==> src/rtl/counter_sequencer_ctrl.sv <==
`default_nettype none
// ============================================================================
//  Module   : counter_sequencer_ctrl
//  Purpose  : Command-driven sequencer for a WIDTH-bit counter datapath.
//             Accepts START / STOP / PAUSE(toggle) / SET_LIMIT commands over
//             a valid/ready port and steps the count up or down on qualified
//             ticks.  Flags the terminal step with a one-cycle tc pulse and
//             then either reloads (free-running) or halts in DONE (one-shot).
//  Ports    : clock      - system clock, posedge
//             reset      - synchronous reset, active low
//             cmd_valid  - command present
//             cmd_ready  - command can be accepted (high out of reset)
//             cmd_op     - 00 START, 01 STOP, 10 PAUSE, 11 SET_LIMIT
//             cmd_data   - START reload value / SET_LIMIT limit value
//             tick       - count enable in RUN
//             dir_up     - 1 count up toward limit, 0 count down toward 0
//             one_shot   - 1 halt at terminal count, 0 reload and continue
//             count      - current count
//             tc         - one-cycle pulse after the terminal step
//             busy       - RUN or PAUSE
//             done       - DONE state
//             cmd_err    - one-cycle pulse: accepted command illegal in state
//  Revision : 1.0  initial release
// ============================================================================
module counter_sequencer_ctrl #(
    parameter int WIDTH = 4
) (
    input  logic             clock,
    input  logic             reset,
    input  logic             cmd_valid,
    output logic             cmd_ready,
    input  logic [1:0]       cmd_op,
    input  logic [WIDTH-1:0] cmd_data,
    input  logic             tick,
    input  logic             dir_up,
    input  logic             one_shot,
    output logic [WIDTH-1:0] count,
    output logic             tc,
    output logic             busy,
    output logic             done,
    output logic             cmd_err
);

    typedef enum logic [1:0] {
        S_IDLE  = 2'd0,
        S_RUN   = 2'd1,
        S_PAUSE = 2'd2,
        S_DONE  = 2'd3
    } state_t;

    localparam logic [1:0]       c_OP_START = 2'b00;
    localparam logic [1:0]       c_OP_STOP  = 2'b01;
    localparam logic [1:0]       c_OP_PAUSE = 2'b10;
    localparam logic [1:0]       c_OP_LIMIT = 2'b11;
    localparam logic [WIDTH-1:0] c_ONE      = {{(WIDTH-1){1'b0}}, 1'b1};
    localparam logic [WIDTH-1:0] c_ZERO     = '0;
    localparam logic [WIDTH-1:0] c_ALL_ONES = '1;

    state_t           r_state;
    logic [WIDTH-1:0] r_count;
    logic [WIDTH-1:0] r_reload;
    logic [WIDTH-1:0] r_limit;
    logic             r_tc;
    logic             r_err;
    logic             r_busy;
    logic             r_done;

    state_t           w_state_nxt;
    logic [WIDTH-1:0] w_count_nxt;
    logic [WIDTH-1:0] w_reload_nxt;
    logic [WIDTH-1:0] w_limit_nxt;
    logic             w_tc_nxt;
    logic             w_err_nxt;
    logic             w_accept;
    logic             w_terminal;

    // The controller never back-pressures; ready simply follows the reset
    // pin so that no command can be taken while the block is held in reset.
    assign cmd_ready = reset;
    assign w_accept  = cmd_valid & cmd_ready;

    // Direction is sampled on every step, so the terminal test follows it.
    assign w_terminal = dir_up ? (r_count == r_limit) : (r_count == c_ZERO);

    always_comb begin
        w_state_nxt  = r_state;
        w_count_nxt  = r_count;
        w_reload_nxt = r_reload;
        w_limit_nxt  = r_limit;
        w_tc_nxt     = 1'b0;
        w_err_nxt    = 1'b0;

        if (w_accept) begin
            // A command always takes priority; any tick this cycle is dropped.
            case (cmd_op)
                c_OP_START: begin
                    w_state_nxt  = S_RUN;
                    w_count_nxt  = cmd_data;
                    w_reload_nxt = cmd_data;
                end
                c_OP_STOP: begin
                    w_state_nxt = S_IDLE;
                end
                c_OP_PAUSE: begin
                    if (r_state == S_RUN) begin
                        w_state_nxt = S_PAUSE;
                    end else if (r_state == S_PAUSE) begin
                        w_state_nxt = S_RUN;
                    end else begin
                        w_err_nxt = 1'b1;
                    end
                end
                c_OP_LIMIT: begin
                    if ((r_state == S_IDLE) || (r_state == S_DONE)) begin
                        w_limit_nxt = cmd_data;
                    end else begin
                        w_err_nxt = 1'b1;
                    end
                end
                default: begin
                    w_state_nxt = r_state;
                end
            endcase
        end else if ((r_state == S_RUN) && tick) begin
            if (w_terminal) begin
                w_tc_nxt = 1'b1;
                if (one_shot) begin
                    // Halt holding the terminal value.
                    w_state_nxt = S_DONE;
                end else begin
                    w_count_nxt = r_reload;
                end
            end else if (dir_up) begin
                // Wraps modulo 2^WIDTH, so a start above the limit passes 0.
                w_count_nxt = r_count + c_ONE;
            end else begin
                w_count_nxt = r_count - c_ONE;
            end
        end
    end

    always_ff @(posedge clock) begin
        if (!reset) begin
            r_state  <= S_IDLE;
            r_count  <= c_ZERO;
            r_reload <= c_ZERO;
            r_limit  <= c_ALL_ONES;
            r_tc     <= 1'b0;
            r_err    <= 1'b0;
            r_busy   <= 1'b0;
            r_done   <= 1'b0;
        end else begin
            r_state  <= w_state_nxt;
            r_count  <= w_count_nxt;
            r_reload <= w_reload_nxt;
            r_limit  <= w_limit_nxt;
            r_tc     <= w_tc_nxt;
            r_err    <= w_err_nxt;
            // Status flags are registered from the next state so they line
            // up with the state register rather than being decoded from it.
            r_busy   <= (w_state_nxt == S_RUN) || (w_state_nxt == S_PAUSE);
            r_done   <= (w_state_nxt == S_DONE);
        end
    end

    assign count   = r_count;
    assign tc      = r_tc;
    assign busy    = r_busy;
    assign done    = r_done;
    assign cmd_err = r_err;

endmodule
`default_nettype wire

==> config.mk <==
export PLATFORM = asap7
export DESIGN_NAME = counter_sequencer_ctrl
export DESIGN_NICKNAME = d
export VERILOG_FILES = /design/src/rtl/counter_sequencer_ctrl.sv
export SDC_FILE = /design/constraint.sdc
export NUM_CORES = 1
export LEC_CHECK = 0
export BUFFER_PORTS_ARGS = -buffer_cell BUFx2_ASAP7_75t_R
export CAP_MARGIN = 5
export CELL_PAD_IN_SITES_DETAIL_PLACEMENT = 1
export CELL_PAD_IN_SITES_GLOBAL_PLACEMENT = 1
export CORE_MARGIN = 1.5
export CORE_UTILIZATION = 45
export CORNER = TC
export CTS_CLUSTER_DIAMETER = 40
export CTS_CLUSTER_SIZE = 10
export DETAILED_ROUTE_END_ITERATION = 8
export GPL_ROUTABILITY_DRIVEN = 0
export PLACE_DENSITY_LB_ADDON = 0.1
export RECOVER_POWER = 25
export SYNTH_ARGS = -nofsm -noshare
export SYNTH_HDL_FRONTEND = slang
export SYNTH_SLANG_ARGS = --single-unit
==> constraint.sdc <==
# times in ps, capacitances in fF
create_clock -name clock -period 300 [get_ports clock]
set_clock_uncertainty 10 [all_clocks]
set_input_delay 45 -clock clock [delete_from_list [all_inputs] [get_ports clock]]
set_output_delay 45 -clock clock [all_outputs]
set_load 3 [all_outputs]
* After elaboration in Yosys (flattened, before gate mapping) *
Cells that the tools add are included.

word-level totals
  flip-flop bits (word level) = 18
  input bits = 12
  output and inout port bits = 9
  word-level logic and storage cells = 56

operators by class
  add/sub/neg operators = 2
  equality and inequality tests = 12
  mux-type cells = 19
  bitwise gates (word level) = 3
  reduce and logical (&&, ||, !) cells = 12

operators with widths
  operator             count
  $mux 4               6
  $eq 2x2->1 const B   6
  $mux 2               6
  $eq 2x1->1 const B   3
  $pmux 2 s3           1
  $reduce_and 3->1     2
  $mux 1               5
  $add 4x1->4 const B  1
  $eq 4x4->1           1
  $logic_not 2->1      2
  $logic_not 4->1      1
  $reduce_and 2->1     2
  $sub 4x1->4 const B  1
  $ne 3x3->1 const B   1
  $reduce_or 3->1      1
  $logic_or 1x1->1     2
  $ne 2x1->1 const B   1
  $not 1->1            2
  $pmux 1 s2           1
  $reduce_bool 2->1    1
  $and 1x1->1          1
  $logic_and 1x1->1    1

* Longest topological paths before layout *
  word-level depth = 7
  depth in mapped cells = 8

* Least setup slack after synthesis *
OpenSTA, ideal clock, no wires.

  kind = register to register
  start = reg r_count[1] (netlist: count[1])
  end = reg r_count[0] (netlist: count[0])
  library setup time = 6.8 ps
  arrival time = 277.7 ps
  required time = 283.2 ps
  slack = 5.5 ps
  cell stages (with the launch flop) = 6
  path buffers = 0
  period minus slack after synthesis = 294.5 ps
  path through = DFFHQNx1 > INVx1 > OR5x1 > OA211x2 > OR5x1 > OA211x2

on the way
  longest elaborated chain between the ends = 5
  elaborated cells between the ends (all ways) = 8
  those cells by class = 2 x eq/ne; 4 x mux; 2 x reduce/logical

RTL lines
  item                                                  line  text
  start: declaration                                    60    logic [WIDTH-1:0] r_count;
  start signal: assignment                              145   r_count <= c_ZERO;
  start signal: assignment                              154   r_count <= w_count_nxt;
  $eq 4x4->1 / $logic_not 4->1 (equally long branches)  83    assign w_terminal = dir_up ? (r_count == r_limit) : (r_count == c_ZERO);
  $mux 1 (*)                                            83
  $mux 4                                                125   if (w_terminal) begin
  $mux 4                                                124   end else if ((r_state == S_RUN) && tick) begin
  $mux 4                                                93    if (w_accept) begin

Every way passes the cells marked *; elsewhere a longest branch is shown, timed or not. The select of a mux whose other input is x is not followed.
A chain may end at the register's enable or synchronous reset.

* Worst setup path in the final report *
  start = reg r_count[2] (netlist: count[2])
  end = reg r_count[1] (netlist: count[1])

Same word-level chain as after synthesis.

==> results.py <==
metrics = {
    "global_routing": {
        "grtUsagem2_pct": 14.4,
        "overflow": 0,
        "grt.busiest_layer": "M2",
        "m3_usage_pct": 11.4,
        "grtUsagem4_pct": 2.27,
        "grt_pass1_wl_microns": 695,
        "gr-usage-all-layers_pct": 6.13,
        "grt_max_degree": 19,
        "grt_pass1_vias": 1371,
    },
    "yosys": {
        "synthCells": 147,
        "ys_warn_count": 1,
        "seq_area_frac_synth_pct": 28.2,
        "syn_nets": 160,
        "avgSynthCellArea_sq_um": 0.126,
        "yosysTopAreaCell": "DFFHQNx1",
        "synth_top_area_share_pct": 28.2,
        "synth.area.top_cells": "DFFHQNx1, OA211x2, AO21x1",
        "synth_area_sq_um": 18.6,
        "ys_types": 35,
        "ys_ff_latch": 18,
    },
    "routing": {
        "routed_wl_microns": 415,
        "ant_nets": 0,
        "viasPerCell": 6.67,
        "via_count": 1461,
        "wl_m4_microns": 34,
        "wl_m3_microns": 191,
        "wl_m2_microns": 175,
        "drt_iter0_drc": 30,
        "drcViolationCount": 0,
        "wl_per_cell_microns": 1.89,
        "drtPass1Iterations": 2,
    },
    "finish": {
        "utilization_pct": 55.1,
        "fin_nets": 187,
        "area_growth_pct": 17.3,
        "ff_latch_area_sq_um": 5.26,
        "layout_common_cells": "BUFx2, DFFHQNx1, INVx1, NAND2x1, AO21x1",
        "drive_above_1_share_pct": 42.8,
        "multiInputGateArea_sq_um": 11.7,
        "nFillCells": 303,
        "layout_commonest_cell": "BUFx2",
        "n_antenna_cell": 0,
    },
    "floorplanning": {
        "die_h_microns": 9.43,
        "die_x_microns": 9.43,
        "boundaryPins": 21,
        "initial_utilization_pct": 47.0,
        "die_area_sq_um": 88.9,
        "rows": 23,
        "coreArea_sq_um": 39.6,
    },
    "clock_tree": {
        "cts_buffers": 3,
        "clkLatencyLatePin_ps": 48,
        "cts.repair.resized": 0,
        "clkSlewWorstSetupHoldPaths_ps": 37,
        "cts_root_buf": "BUFx2",
        "cts_tree": "done",
        "holdBufCountCts": 0,
        "cts_setup_buffers": 0,
        "cts_buffer_depth": 2,
        "cts-htree-levels": 1,
        "cts.sinks": 18,
    },
    "sta": {
        "holdWs_ps": 8.59,
        "slew_viol_final": 0,
        "tightest_slew_ps": 72.6,
        "rsz0062_at_grt": "no",
        "setup_tns_ps": 0,
        "min_period_over_period_pct": 96.5,
        "max-slew-margin-rel_pct": 77.3,
        "period_needed_ps": 289,
        "hold_viol_final": 0,
        "final-setup-viol-count": 0,
        "fmax_mhz": 3460,
    },
    "critical_path": {
        "cp_slowest_cell": "DFFHQNx2",
        "critical_path_peak_fanout": 8,
        "start_kind": "flop",
        "cp.required_ps": 326,
        "crit_path_cell_trace": "BUFx3 > AO21x1 > OR4x2 > OA211x2 > AOI221x1",
        "critPathCaptureType": "flop",
        "cpPeakStageDelay_ps": 81,
        "arrival_ps": 316,
        "crit_buf_inv": 1,
        "rrSetupSlack_ps": 11,
        "crit_type": "reg2reg",
        "crit_family": "compound AO/OA/AOI/OAI gates",
    },
    "place": {
        "portBuffers": 20,
        "hpwl_microns": 342,
    },
    "power_and_ir_drop": {
        "pwr-share-clk_pct": 25.1,
        "leakage_nw": 19.1,
        "internal_power_mw": 0.112,
        "ir_drop_uv": 2180,
        "netSwitchingPower_mw": 0.0503,
        "p_comb_share_pct": 28.2,
        "seqPwrFrac_pct": 46.7,
        "sw_frac_of_total_pct": 30.9,
        "powerDensity_nw_per_um2": 7460,
    },
    "min_path": {
        "hp-class": "in2reg",
    },
    "flow_run": {
        "cap_violations": 0,
    },
    "run_status": {
        "outcome": "complete, no violations",
    },
}
==> flip-flops by register name, summed over array words and instances, names as in the netlist <==
| register | count |
|---|---|
| r_state | 2 |
| busy | 1 |
| tc | 1 |
| done | 1 |
| r_reload | 4 |
| count | 4 |
| r_limit | 4 |
| cmd_err | 1 |
==> layout make-up <==
| type | count | share of cell area (%) |
|---|---|---|
| Multi-Input combinational cell | 104 | 53.8 |
| Clock buffer | 4 | 1.54 |
| Inverter | 19 | 4.48 |
| Tap cell | 46 | 6.15 |
| Sequential cell | 18 | 24.1 |
| Timing Repair Buffer | 28 | 9.83 |
==> metrics by stage <==
stage                     setup WS (ps)  std cells  instance area, sq um  total power [mW]
after floorplan                    5.48        147                  18.6             0.115
after global placement             12.6        215                  21.4             0.124
after detailed placement           8.47        215                  21.4             0.125
after CTS                          7.12        219                  21.8             0.163
after global routing               2.88        219                  21.8             0.167
final                              10.6        219                  21.8             0.163
==> synthesized netlist by cell type <==
cell type and number:
AO21x1 14, NOR2x1 5, OA22x2 1, OA21x2 1, OR3x1 5, XNOR2x2 5
INVx2 1, OR4x1 4, AO31x2 2, OAI21x1 2, OA211x2 11, INVx1 16
BUFx2 4, INVx3 1, AOI22x1 1, AO221x1 1, BUFx3 1, AND2x2 9
DFFHQNx1 18, AND3x1 7, AND4x1 4, AO211x2 3, INVx8 1, FAx1 1
AOI21x1 2, OR2x2 2, XOR2x2 2, AOI221x1 1, OA31x2 1, NAND2x1 14
AND5x1 1, BUFx12f 1, OR5x1 3, NAND3x1 1, AOI211x1 1
==> per-layer routing <==
| metal | vias to the layer above | share of wire, % |
|---|---|---|
| M7 | - | 0 |
| M6 | 0 | 0 |
| M5 | 0 | 3.4 |
| M4 | 17 | 8.2 |
| M3 | 78 | 46 |
| M2 | 795 | 42 |
| M1 | 571 | - |
==> power groups by stage <==
| stage | clock (mW) | sequential, mW | combinational, mW |
|---|---|---|---|
| floorplan | 0 | 0.0787 | 0.0366 |
| global placement | 0 | 0.0789 | 0.0455 |
| CTS | 0.0410 | 0.0758 | 0.0461 |
| finish | 0.0408 | 0.0759 | 0.0459 |
| global route | 0.0426 | 0.0760 | 0.0481 |
| detailed placement | 0 | 0.0790 | 0.0459 |
==> worst paths after layout <==
check	from	end	depth (start not counted)
worst max-delay path	count[2]$_SDFFE_PN0P_	count[1]$_SDFFE_PN0P_	5
worst min register to register	r_limit[2]$_SDFFE_PN1P_	r_limit[2]$_SDFFE_PN1P_	2
worst min-delay path	cmd_op[1]	cmd_err$_SDFF_PN0_	2
worst max register to register	count[2]$_SDFFE_PN0P_	count[1]$_SDFFE_PN0P_	5
==> kinds of logic after synthesis <==
kind of cell | Yosys count | synth area share [%]
buffers and inverters | 25 | 8.71
adder cells (fa/ha/maj) | 1 | 1.10
AO/OA/AOI/OAI | 41 | 28.4
XOR/XNOR | 7 | 6.04
AND/OR/NAND/NOR | 55 | 27.5
flip-flops | 18 | 28.2
No activity file was read; power rests on OpenSTA's default activity.
